<file path="config.mk">
export PLATFORM = asap7
export DESIGN_NAME = freq_meter
export DESIGN_NICKNAME = d
export VERILOG_FILES = /design/src/rtl/freq_meter_pkg.sv /design/src/rtl/sync_edge.sv /design/src/rtl/freq_meter.sv
export SDC_FILE = /design/constraint.sdc
export NUM_CORES = 1
export LEC_CHECK = 0
export BUFFER_PORTS_ARGS = -buffer_cell BUFx4_ASAP7_75t_R
export CAP_MARGIN = 20
export CORE_MARGIN = 1
export CORE_UTILIZATION = 61
export CORNER = WC
export DETAILED_ROUTE_END_ITERATION = 8
export PLACE_DENSITY = 0.82
export SLEW_MARGIN = 20
export SYNTH_ARGS = -nofsm -noshare
export SYNTH_HDL_FRONTEND = slang
export SYNTH_SLANG_ARGS = --single-unit
</file>
<file path="constraint.sdc">
# times in ps, capacitances in fF
create_clock -name clk_in -period 660 [get_ports clk_in]
set_input_delay 33 -clock clk_in [delete_from_list [all_inputs] [get_ports clk_in]]
set_output_delay 33 -clock clk_in [all_outputs]
set_load 0.5 [all_outputs]
</file>
<file path="src/rtl/freq_meter_pkg.sv">
`default_nettype none
// +------------------------------------------------------------------+
// | Module      : freq_meter_pkg                                     |
// | Description : Shared state encoding and default sizing for the   |
// |               gated-window frequency meter.                      |
// | Revision    : 1.0 - initial release                              |
// +------------------------------------------------------------------+
package freq_meter_pkg;

  // Default window: 1 s at a 10 MHz system clock
  localparam int unsigned c_def_gate_cycles = 10_000_000;
  localparam int unsigned c_def_cnt_w       = 24;

  // Measurement FSM encoding
  typedef enum logic [1:0] {
    ST_IDLE = 2'd0,
    ST_GATE = 2'd1,
    ST_DONE = 2'd2
  } state_t;

endpackage : freq_meter_pkg
`default_nettype wire

</file>
<file path="src/rtl/sync_edge.sv">
`default_nettype none
// +------------------------------------------------------------------+
// | Module      : sync_edge                                          |
// | Description : Two-flop synchronizer for an asynchronous pin plus |
// |               a history flop giving a one-cycle rising-edge      |
// |               pulse in the clk_in domain.                        |
// | Revision    : 1.0 - initial release                              |
// +------------------------------------------------------------------+
module sync_edge (
  input  logic clk_in,
  input  logic rst_n,
  input  logic sig_async,
  output logic edge_p
);

  logic r_s1;
  logic r_s2;
  logic r_s3;

  // Synchronizer chain; flops clear on reset so a pin already high
  // at reset release shows up as one edge.
  always_ff @(posedge clk_in or negedge rst_n) begin
    if (!rst_n) begin
      r_s1 <= 1'b0;
      r_s2 <= 1'b0;
      r_s3 <= 1'b0;
    end else begin
      r_s1 <= sig_async;
      r_s2 <= r_s1;
      r_s3 <= r_s2;
    end
  end

  assign edge_p = r_s2 & ~r_s3;

endmodule : sync_edge
`default_nettype wire

</file>
<file path="src/rtl/freq_meter.sv">
`default_nettype none
// +------------------------------------------------------------------+
// | Module      : freq_meter                                         |
// | Description : Counts rising edges of an asynchronous input over  |
// |               a fixed window of GATE_CYCLES clocks and reports   |
// |               the saturating count with a one-cycle done pulse.  |
// | Revision    : 1.0 - initial release                              |
// +------------------------------------------------------------------+
module freq_meter
  import freq_meter_pkg::*;
#(
  parameter int unsigned GATE_CYCLES = c_def_gate_cycles,
  parameter int unsigned CNT_W       = c_def_cnt_w,
  parameter bit          CONTINUOUS  = 1'b0
) (
  input  logic             clk_in,
  input  logic             rst_n,
  input  logic             sig_in,
  input  logic             start,
  output logic             busy,
  output logic             done,
  output logic [CNT_W-1:0] freq,
  output logic             overflow
);

  localparam int unsigned           c_gcnt_w    = (GATE_CYCLES > 1) ? $clog2(GATE_CYCLES) : 1;
  localparam logic [c_gcnt_w-1:0]   c_gate_last = c_gcnt_w'(GATE_CYCLES - 1);
  localparam logic [CNT_W-1:0]      c_cnt_max   = '1;

  logic                w_edge_p;
  logic [CNT_W-1:0]    w_ecnt_next;
  logic                w_sat_next;

  state_t              r_state;
  logic [c_gcnt_w-1:0] r_gcnt;
  logic [CNT_W-1:0]    r_ecnt;
  logic                r_sat;
  logic                r_busy;
  logic                r_done;
  logic [CNT_W-1:0]    r_freq;
  logic                r_overflow;

  sync_edge u_sync_edge (
    .clk_in    (clk_in),
    .rst_n     (rst_n),
    .sig_async (sig_in),
    .edge_p    (w_edge_p)
  );

  // Saturating edge count including the current cycle's edge, so the
  // last gate cycle's edge lands in the latched result.
  always_comb begin
    w_ecnt_next = r_ecnt;
    w_sat_next  = r_sat;
    if (w_edge_p) begin
      if (r_ecnt == c_cnt_max) begin
        w_sat_next = 1'b1;
      end else begin
        w_ecnt_next = r_ecnt + CNT_W'(1);
      end
    end
  end

  // Measurement FSM with registered status and result outputs
  always_ff @(posedge clk_in or negedge rst_n) begin
    if (!rst_n) begin
      r_state    <= ST_IDLE;
      r_gcnt     <= '0;
      r_ecnt     <= '0;
      r_sat      <= 1'b0;
      r_busy     <= 1'b0;
      r_done     <= 1'b0;
      r_freq     <= '0;
      r_overflow <= 1'b0;
    end else begin
      r_done <= 1'b0;
      case (r_state)
        ST_IDLE: begin
          if (start || CONTINUOUS) begin
            r_state <= ST_GATE;
            r_busy  <= 1'b1;
            r_gcnt  <= '0;
            r_ecnt  <= '0;
            r_sat   <= 1'b0;
          end
        end
        ST_GATE: begin
          r_ecnt <= w_ecnt_next;
          r_sat  <= w_sat_next;
          r_gcnt <= r_gcnt + c_gcnt_w'(1);
          if (r_gcnt == c_gate_last) begin
            r_state    <= ST_DONE;
            r_freq     <= w_ecnt_next;
            r_overflow <= w_sat_next;
            r_done     <= 1'b1;
          end
        end
        ST_DONE: begin
          // Edges during this cycle are dropped: one dead cycle per window
          if (CONTINUOUS) begin
            r_state <= ST_GATE;
            r_gcnt  <= '0;
            r_ecnt  <= '0;
            r_sat   <= 1'b0;
          end else begin
            r_state <= ST_IDLE;
            r_busy  <= 1'b0;
          end
        end
        default: begin
          r_state <= ST_IDLE;
          r_busy  <= 1'b0;
        end
      endcase
    end
  end

  assign busy     = r_busy;
  assign done     = r_done;
  assign freq     = r_freq;
  assign overflow = r_overflow;

endmodule : freq_meter
`default_nettype wire

</file>
==> summary.txt, run 1 <==
Run status
  – Status: complete, no violations

CTS
  – Root Driver: BUFx4
  – PostCTS Resize Cnt: 0
  – Clock latency on the worst-skew pair: 94 ps
  – Clk slew on worst S/H paths: a little under 40 ps
  – Postcts setup bufs: 0
  – H-Tree Depth: 3
  – CTS Sinks: approximately 80
  – CTS max path bufs: 2
  – TritonCTS clock tree: built
  – CTS Buf Count: 9

Detailed routing
  – Total iterations of the first detailed-routing run: 4
  – Number of vias per cell: 7.34
  – ANT nets after route: 0
  – DRT Wirelength: 1320 µm
  – WL per Instance: between 1.5 and 2 µm
  – Starting DRC count in detailed routing: between 100 and 150
  – DRC viols: 0
  – Vias: between 5,000 and 6,000

Power
  – Comb pwr share: roughly 12%
  – P_int: 120 µW
  – Switch share: 32.1%
  – Clock power share: between 40% and 50%
  – Leak: 0.958 µW
  – Seq pwr share: between 40 and 50%
  – VDD IR-drop max: 0.00157 V
  – PD cells: approximately 2300 mW/mm²
  – Psw: 57.5 µW

Placed design
  – Dpl ws: about 100 ps
  – GP Congestion: 0.558
  – Input/output buffers: 30
  – DP Cell Count: 669
  – Dpl hpwl: ~950 µm
  – Area of placed instances: 76.7 µm²

Timing
  – Setup TNS: 0 ps
  – Slew @ Worst Pin: 214 ps
  – RSZ-0062 raised after global routing: false
  – Max transition margin: 33.0%
  – Final worst-path cycle share: between 80% and 90%
  – Final clock skew: roughly 7.4 ps
  – Fmax: 1760 MHz
  – Min cycle time layout: 569 ps
  – Setup-failing EPs final: 0
  – Hold Vio Cnt, Final: 0
  – Max Slew Vio Count: 0
  – Hold Slack: 2.27 ps
  – Worst Setup Slack, final: roughly 91 ps

Die
  – Die Ht: around 13 µm
  – # IOs: 31
  – Die area: 161 µm²
  – Row Count: 39
  – Initial core utilization: 62.4%
  – Core area: 112 µm²
  – Die X: 12.7 µm

Logic synthesis
  – Count leader, synth: DFFASRHQNx1
  – Share of the yosys chip area belonging to registers: a little over two fifths
  – Post-synth top area share: 43.9%
  – Syn Inst Count: 506
  – Biggest area consumer among synthesized cells: DFFASRHQNx1
  – Primary FF master, synth: DFFASRHQNx1
  – Async SR Flop Fraction: 100%
  – Post-synth top cells: DFFASRHQNx1, INVx1, AO21x1, BUFx2
  – Cell area after synthesis: between 60 and 70 µm²
  – Syn avg cell area: 0.138 µm²
  – Unique cell type count in the Yosys netlist: 33
  – YS warnings: 1
  – Synth area leaders: DFFASRHQNx1, AO21x1, INVx1, OA21x2, NOR2x1
  – Yosys reg bits: 81

Layout
  – Register area: just over 30 µm²
  – Final nets: 610
  – P&R area growth vs syn: 12.9%
  – Area of the multi-input gates: 33.4 µm²
  – Fin cells: between 600 and 700
  – # diodes: 0
  – Fillers: 586
  – Ratio of cells with drive above 1 in the final layout: 24.5%
  – Design area: 79.0 µm²

Critical path
  – Crit path largest cell delay: ~130 ps
  – Worst setup EP type: flop
  – CP Launch Type: flop
  – Critical Path AT: 657 ps
  – Crit path top cell by count: OR5x1
  – Crit path cell chain: OR5x1 -> OR5x1 -> OR4x2 -> OA211x2 -> AO21x2
  – Reg-to-reg slack, setup: 91 ps
  – Worst EP required: 748 ps
  – Critical path class: flop to flop
  – Slowest cell on crit path: OR5x1
  – Worst-path fanout max: 10

Flow run
  – Total of max-cap violations: 0

Global route
  – First-pass GRT wire length: 2180 µm
  – GRT M3 Usage: between 20% and 30%
  – Vias in the first global route: 4,646
  – GRT busiest layer: M2
  – Total global-route track usage: about a tenth
  – M2 usage in global routing: 22.6%
  – Global Route M4 Usage: 1.76%
  – Grt total ovfl: 0
  – Largest net degree at the start of global routing: 63

Worst hold path
  – Hold crit path type: primary input to async pin
[final timing paths]
| check | from | end | cells after the start |
|---|---|---|---|
| max | r_gcnt[2]$_DFFE_PN0P_ | r_gcnt[21]$_DFFE_PN0P_ | 5 |
| max in group asynchronous | rst_n | r_ecnt[10]$_DFFE_PN0P_ | 3 |
| max reg2reg | r_gcnt[2]$_DFFE_PN0P_ | r_gcnt[21]$_DFFE_PN0P_ | 5 |
| min reg2reg | u_sync_edge.r_s1$_DFF_PN0_ | u_sync_edge.r_s2$_DFF_PN0_ | 1 |
| min | rst_n | overflow$_DFFE_PN0P_ | 2 |
| min in group clk_in | start | r_gcnt[17]$_DFFE_PN0P_ | 4 |
[power by group through the flow]
stage | registers, µW | clock network, µW | logic (µW)
final | 84.4 | 72.2 | 22.3
after global routing | 84.9 | 76.8 | 23.5
after CTS | 84.4 | 72.7 | 22.1
after detailed placement | 86.8 | 0 | 21.7
after global placement | 86.6 | 0 | 21.3
after floorplan | 85.9 | 0 | 17.8
[area by class of cell]
cell class | count | area share (%)
multi-input cells | 320 | 42.3
flip-flops and latches | 81 | 38.9
repair buffers | 43 | 5.10
tie cells | 81 | 4.49
inverters | 70 | 3.90
well taps | 78 | 2.88
clock buffers | 11 | 1.64
clock inverters | 5 | 0.812
[critical path, delay by kind of cell (launching register included)]
family	cells	cell delay, ps
AOI/OAI and AO/OA	2	96
DFF	1	121
and+or+nand+nor	3	344
[what timing repair did]
action                                 CTS  global route
endpoints found under the hold margin   62             0
hold buffers                             4             0
setup endpoints to repair                0             0
[cells by family (layout without fill, tap and decap cells)]
group                  count (synthesis)  in the layout  share of synthesized area, %
AND/OR/NAND/NOR                      170            170                          23.4
AO/OA/AOI/OAI                        136            136                          21.1
buffers and inverters                104            129                          8.26
flip-flops                            81             81                          43.9
XOR/XNOR                              14             14                          3.21
other                                  1             81                        0.0626
[flip-flops by register name, summed over array words and instances, names as in the netlist]
name and flops:
freq 24, busy 1, u_sync_edge.r_s2 1, r_ecnt 24, r_state 2, overflow 1
r_sat 1, r_gcnt 24, u_sync_edge.r_s3 1, u_sync_edge.r_s1 1, done 1
[metal layers]
| layer | vias to the layer above | wire (µm) |
|---|---|---|
| M7 | - | 0 |
| M6 | 0 | 0 |
| M5 | 0 | 39 |
| M4 | 41 | 134 |
| M3 | 356 | 697 |
| M2 | 2789 | 450 |
| M1 | 1874 | - |
[through the flow]
stage               utilization, %  total power, µW
global route                  70.5              185
detailed placement            68.5              109
finish                        70.5              179
CTS                           70.5              179
floorplan                        -              104
global placement              68.5              108
[placed cells by master, fill, tap and decap left out, types with 8 or more instances in the layout]
master	synthesis	final
DFFASRHQNx1	81	81
TIEHIx1	1	81
INVx1	69	69
AO21x1	40	40
BUFx4	0	39
NOR2x1	28	28
OA21x2	28	28
OR4x1	21	21
OR3x1	21	21
OAI21x1	21	21
AND3x1	20	20
OR2x2	19	19
AOI21x1	14	14
OR5x1	13	13
AND2x2	13	13
NAND2x1	12	12
BUFx2	31	12
OA211x2	11	11
XNOR2x2	11	11
AND4x1	10	10
OAI22x1	8	8
(Power assumes the default switching activity.)
==> inputs of run 2 (changes only) <==
--- a/config.mk
+++ b/config.mk
@@ -8,10 +8,11 @@
 export BUFFER_PORTS_ARGS = -buffer_cell BUFx4_ASAP7_75t_R
 export CAP_MARGIN = 20
 export CORE_MARGIN = 1
-export CORE_UTILIZATION = 61
+export CORE_UTILIZATION = 63
 export CORNER = WC
+export CTS_BUF_LIST = BUFx4_ASAP7_75t_R
 export DETAILED_ROUTE_END_ITERATION = 8
-export PLACE_DENSITY = 0.82
+export PLACE_DENSITY = 0.84
 export SLEW_MARGIN = 20
 export SYNTH_ARGS = -nofsm -noshare
 export SYNTH_HDL_FRONTEND = slang
==> run 2 against run 1 <==
  * The flow now finishes with violations (hold timing)
  * Via count grew 1.8%
  * Combinational power barely moved
  * Sequential power hardly changed
  * Die area decreased by 2.7%
  * Maximum frequency fell by 0.99%
  * Cell area fell by 0.70%
  * Final cell count decreased by 0.58%
  * Non-clock buffer count rose by 1
  * Sequential share of layout area increased by 0.27 points
  * Clock skew down 1.2 ps
  * Power decreased by 7.2%
==> summary.txt, run 2 (synthesis results as in run 1) <==
Placed design
  – GP Congestion: 0.580
  – DP Cell Count: ~670
  – Dpl hpwl: roughly 1000 µm
  – Input/output buffers: 30

Power
  – Seq pwr share: 51.0%
  – VDD IR-drop max: 0.00124 V
  – Switch share: 31.2%
  – Leak: 0.958 µW
  – Total power: roughly 170 µW
  – Psw: 51.8 µW
  – Clock power share: 35.6%
  – PD cells: 2120 mW/mm²
  – Comb pwr share: 13.4%
  – P_int: about 110 µW

Critical path
  – Critical Path AT: 659 ps
  – Worst R2R Path Depth: 5
  – Worst setup EP type: flop
  – Slowest cell on crit path: OR5x1
  – WP buf/inv: 0
  – Reg-to-reg slack, setup: around 86 ps
  – Critical path class: flop to flop
  – Crit path largest cell delay: approximately 130 ps
  – Worst-path fanout max: 10
  – Crit path max-delay family: simple AND/OR/NAND/NOR gates
  – CP Launch Type: flop
  – Worst EP required: ~740 ps
  – Crit path top cell by count: OR5x1
  – Worst r2r src: r_gcnt[1]$_DFFE_PN0P_
  – R2r endpoint: r_gcnt[21]$_DFFE_PN0P_
  – Crit path cell chain: OR5x1 -> OR5x1 -> OR4x2 -> OA211x2 -> AO21x2

Layout
  – P&R area growth vs syn: 12.1%
  – Ratio of cells with drive above 1 in the final layout: 24.3%
  – # diodes: 0
  – Fin util: between 70% and 80%
  – Final nets: 611
  – Most frequent cells in the layout: DFFASRHQNx1, TIEHIx1, INVx1, BUFx4, AO21x1
  – Fin cells: a little under 700

CTS
  – Clk slew on worst S/H paths: 35 ps
  – CTS Buf Count: 9
  – Root Driver: BUFx4
  – Postcts setup bufs: 0
  – Clock latency on the worst-skew pair: 92 ps
  – TritonCTS clock tree: built
  – CTS max path bufs: 2
  – CTS Sinks: between 80 and 90
  – H-Tree Depth: 3

Timing
  – Final clock skew: 6.23 ps
  – Max Slew Vio Count: 0
  – Max transition margin: 28.7%
  – Setup TNS: 0 ps
  – Slew @ Worst Pin: 228 ps
  – Hold Slack: -1.28 ps
  – Min cycle time layout: 574 ps
  – Setup-failing EPs final: 0
  – Fmax: 1740 MHz
  – RSZ-0062 raised after global routing: false
  – Final worst-path cycle share: ~87%
  – Hold Vio Cnt, Final: 3

Worst hold path
  – Hold crit path type: primary input to async pin

Global route
  – First-pass GRT wire length: 2240 µm
  – Largest net degree at the start of global routing: 61
  – Grt total ovfl: 0
  – Vias in the first global route: 4,683
  – Total global-route track usage: 11.2%

Run status
  – Failing checks: hold timing
  – Status: complete, but fails checks

Detailed routing
  – DRT Wirelength: ~1400 µm
  – Vias: roughly 5,200
  – DRC viols: 0
  – Total iterations of the first detailed-routing run: 4
  – Number of vias per cell: 7.52
  – ANT nets after route: 0
  – Starting DRC count in detailed routing: 177
  – WL per Instance: 2.00 µm

Die
  – Row Count: 38
  – Die X: 12.5 µm
  – Initial core utilization: 65.1%
  – Die area: 157 µm²
  – Core area: 107 µm²
  – # IOs: 31
  – Die Ht: 12.5 µm

Flow run
  – Total of max-cap violations: 0
==> run 2: through the flow <==
stage / cell area (µm²) / worst slack (ps)
final: 78.4 / 85.6
after global routing: 78.4 / 74.2
after CTS: 78.3 / 93.1
after detailed placement: 76.9 / 98.0
after global placement: 76.9 / 106
after floorplan: 73.4 / 127
==> run 2: worst max path at each step <==
stage	start	endpoint	slack [ps]	cells past startpoint
detailed placement	r_gcnt[1]$_DFFE_PN0P_	r_gcnt[21]$_DFFE_PN0P_	98	5
global route	r_gcnt[1]$_DFFE_PN0P_	r_gcnt[21]$_DFFE_PN0P_	74	5
global placement	r_gcnt[2]$_DFFE_PN0P_	r_gcnt[21]$_DFFE_PN0P_	106	5
CTS	r_gcnt[1]$_DFFE_PN0P_	r_gcnt[21]$_DFFE_PN0P_	93	5
finish	r_gcnt[1]$_DFFE_PN0P_	r_gcnt[21]$_DFFE_PN0P_	86	5
floorplan	r_gcnt[0]$_DFFE_PN0P_	r_gcnt[21]$_DFFE_PN0P_	127	8
==> run 2: worst reg2reg max path, stage by stage (launching register included) <==
cell,delay (ps)
DFFASRHQNx1,125
OR5x1,117
OR5x1,129
OR4x2,100
OA211x2,58
AO21x2,40
==> run 2: final cells by class <==
type	count	area [µm²]
Multi-Input combinational cell	320	33.4
Sequential cell	81	30.7
Fill cell	549	29.1
Timing Repair Buffer	44	4.23
Tie cell	81	3.54
Inverter	70	3.08
Tap cell	76	2.22
Clock buffer	11	1.12
Clock inverter	2	0.117
==> run 2: power groups by stage <==
stage	logic (µW)	registers, µW	clock network [µW]
global placement	21.2	86.5	0
detailed placement	21.6	86.9	0
global route	23.4	84.9	62.3
finish	22.3	84.6	59.1
floorplan	17.8	85.9	0
CTS	21.9	84.6	59.3
==> run 2: what timing repair did <==
item,CTS,global route
hold buffers,3,1
resized for setup,0,0
hold endpoints to repair,60,1
==> run 2: layer usage <==
layer	vias up	GRT usage [%]	share of wire, %	wire, µm
M1	1873	-	-	-
M2	2818	25.0	32	443
M3	409	24.2	54	741
M4	53	1.59	10	144
M5	0	3.63	3.1	43
M6	0	0	0	0
M7	-	0	0	0
==> inputs of run 3 (changes only) <==
--- a/config.mk
+++ b/config.mk
@@ -5,6 +5,7 @@
 export SDC_FILE = /design/constraint.sdc
 export NUM_CORES = 1
 export LEC_CHECK = 0
+export ABC_AREA = 1
 export BUFFER_PORTS_ARGS = -buffer_cell BUFx4_ASAP7_75t_R
 export CAP_MARGIN = 20
 export CORE_MARGIN = 1
==> run 3 against run 2 <==
  * The run now ends clean
  * Clock power rose by 9.6%
  * Synthesized area rose by 9.2%
  * Largest power group unchanged
  * Maximum frequency rose by 5.3%
==> summary.txt, run 3 <==
Run status
  – Status: complete, no violations

Flow run
  – Total of max-cap violations: 0

Power
  – Comb pwr share: 28.4%
  – Seq pwr share: 45.0%
  – Switch share: 40.9%
  – Psw: about 99 µW
  – Clock power share: 26.7%
  – VDD IR-drop max: roughly 0.0022 V
  – Leak: 0.931 µW
  – PD cells: 2810 mW/mm²
  – P_int: 143 µW

Global route
  – First-pass GRT wire length: 2160 µm
  – Vias in the first global route: 4,665
  – Total global-route track usage: 9.94%
  – Largest net degree at the start of global routing: 68
  – Grt total ovfl: 0

Logic synthesis
  – Yosys reg bits: 81
  – Biggest area consumer among synthesized cells: DFFASRHQNx1
  – Cell area after synthesis: roughly 76 µm²
  – Count leader, synth: INVx1
  – Synth area leaders: DFFASRHQNx1, OAI21x1, NAND2x1, NOR2x1, NAND2x2
  – Syn avg cell area: 0.139 µm²
  – Unique cell type count in the Yosys netlist: 33
  – Primary FF master, synth: DFFASRHQNx1
  – Syn Inst Count: around 550
  – Async SR Flop Fraction: 100%
  – Post-synth top cells: INVx1, DFFASRHQNx1, NAND2x1, OAI21x1, NOR2x1
  – Post-synth top area share: 40.2%
  – YS warnings: 1
  – Share of the yosys chip area belonging to registers: between 40 and 50%

CTS
  – TritonCTS clock tree: built
  – CTS max path bufs: 2
  – Root Driver: BUFx4
  – H-Tree Depth: 3
  – Postcts setup bufs: 0
  – CTS Buf Count: 9
  – PostCTS Resize Cnt: 0
  – CTS Sinks: between 80 and 90
  – CTS Hold Bufs: 4
  – Clk slew on worst S/H paths: 41 ps
  – Clock latency on the worst-skew pair: 95 ps

Timing
  – Min cycle time layout: 545 ps
  – Setup TNS: 0 ps
  – RSZ-0062 raised after global routing: false
  – Final clock skew: 7.56 ps
  – Slew @ Worst Pin: 190 ps
  – Fmax: 1830 MHz
  – Setup-failing EPs final: 0
  – Final worst-path cycle share: 82.6%
  – Max transition margin: 40.6%
  – Max Slew Vio Count: 0
  – Hold Vio Cnt, Final: 0

Critical path
  – Critical Path AT: 606 ps
  – Worst R2R Path Depth: 9
  – Worst setup EP type: flop
  – CP Launch Type: flop
  – CP Launch Point: r_ecnt[0]$_DFFE_PN0P_
  – Worst-path fanout max: 7
  – Critical path class: flop to flop
  – Worst EP required: 721 ps
  – Worst r2r src: r_ecnt[0]$_DFFE_PN0P_

Detailed routing
  – WL per Instance: 1.71 µm
  – Starting DRC count in detailed routing: 99
  – DRT Wirelength: 1280 µm
  – ANT nets after route: 0
  – Number of vias per cell: around 6.5
  – Vias: between 4,000 and 5,000
  – DRC viols: 0
  – Total iterations of the first detailed-routing run: 3

Placed design
  – DP Cell Count: a little over 700
  – Input/output buffers: 30
  – Dpl hpwl: 970 µm
  – GP Congestion: 0.569

Die
  – # IOs: 31
  – Die Ht: around 13 µm
  – Initial core utilization: 64.5%
  – Die area: 169 µm²
  – Core area: 118 µm²
  – Die X: 13.0 µm
  – Row Count: 40

Layout
  – # diodes: 0
  – Final nets: ~670
  – Most common cell after layout, fill and taps aside: INVx1
  – Most frequent cells in the layout: INVx1, DFFASRHQNx1, TIEHIx1, NAND2x1, OAI21x1
  – Fillers: 611
  – P&R area growth vs syn: 13.3%
  – Ratio of cells with drive above 1 in the final layout: 21.0%
  – Fin cells: 750

Worst hold path
  – Hold crit path type: primary input to async pin
-- run 3: changes by cell type in the layout (fill, tap and decap cells not counted), moves of 15 or more --
| cell | previous run | this run |
|---|---|---|
| INVx1 | 69 | 84 |
| OA21x2 | 28 | 5 |
| NAND2x2 | 0 | 26 |
| OR3x1 | 21 | 3 |
| NAND3x1 | 0 | 18 |
| OR4x1 | 21 | 1 |
| OAI21x1 | 21 | 71 |
| AO21x1 | 40 | 13 |
| NOR2x1 | 28 | 47 |
| NAND2x1 | 12 | 75 |
-- run 3: worst max-delay path, cell delays in order, from the launching register on --
cell and delay, ps:
DFFASRHQNx1 126, NOR2x2 52, NAND2x2 42, NOR2x2 39, NAND3x1 75, BUFx2 77
NAND2x2 28, OAI21x1 23, NAND2x1 25, OAI21x1 20
-- run 3: power groups by stage --
stage | sequential (µW) | clock [µW] | combinational [µW]
floorplan | 110 | 0 | 62.9
global placement | 111 | 0 | 65.4
detailed placement | 112 | 0 | 67.1
CTS | 109 | 65.3 | 67.6
global route | 111 | 69.6 | 72.7
finish | 109 | 64.8 | 68.9
-- run 3: path summary, 6_finish.rpt --
kind | endpoint | slack (ps)
min | r_ecnt[3]$_DFFE_PN0P_ | 5
max reg2reg | freq[5]$_DFFE_PN0P_ | 115
max in group asynchronous | r_ecnt[6]$_DFFE_PN0P_ | 439
max | freq[5]$_DFFE_PN0P_ | 115
min in group clk_in | r_state[0]$_DFFE_PN0P_ | 13
min reg2reg | u_sync_edge.r_s2$_DFF_PN0_ | 69
-- run 3: area by class of cell --
class / count / area, µm² / share of cell area, %
clock inverters: 7 / 0.569 / 0.657
flip-flops and latches: 81 / 30.7 / 35.5
repair buffers: 46 / 4.84 / 5.59
well taps: 80 / 2.33 / 2.70
inverters: 87 / 3.91 / 4.51
tie cells: 81 / 3.54 / 4.09
clock buffers: 9 / 0.919 / 1.06
multi-input cells: 359 / 39.7 / 45.9
-- run 3: kinds of logic after synthesis --
group / synth area share, %
AND/OR/NAND/NOR: 32.1
AO/OA/AOI/OAI: 18.0
other: 0.0573
flip-flops: 40.2
XOR/XNOR: 1.89
buffers and inverters: 7.75
-- run 3: per-layer routing --
metal,routed length [µm],GRT usage [%],vias to the layer above
M7,0,0,-
M6,0,0,0
M5,25,2.30,0
M4,104,2.35,32
M3,709,21.8,224
M2,444,22.0,2699
M1,-,-,1890
-- run 3: per-stage QoR --
stage / setup slack [ps] / area [µm²] / utilization [%] / hold WS (ps) / power [µW]
after global placement: 128 / 83.6 / 70.7 / 51.7 / 177
after floorplan: 215 / 79.9 / - / 4.75 / 173
final: 115 / 86.5 / 73.1 / 4.86 / 243
after CTS: 112 / 85.7 / 72.4 / 5.70 / 242
after detailed placement: 118 / 83.9 / 70.9 / 52.1 / 179
after global routing: 93.2 / 86.5 / 73.1 / 2.09 / 253
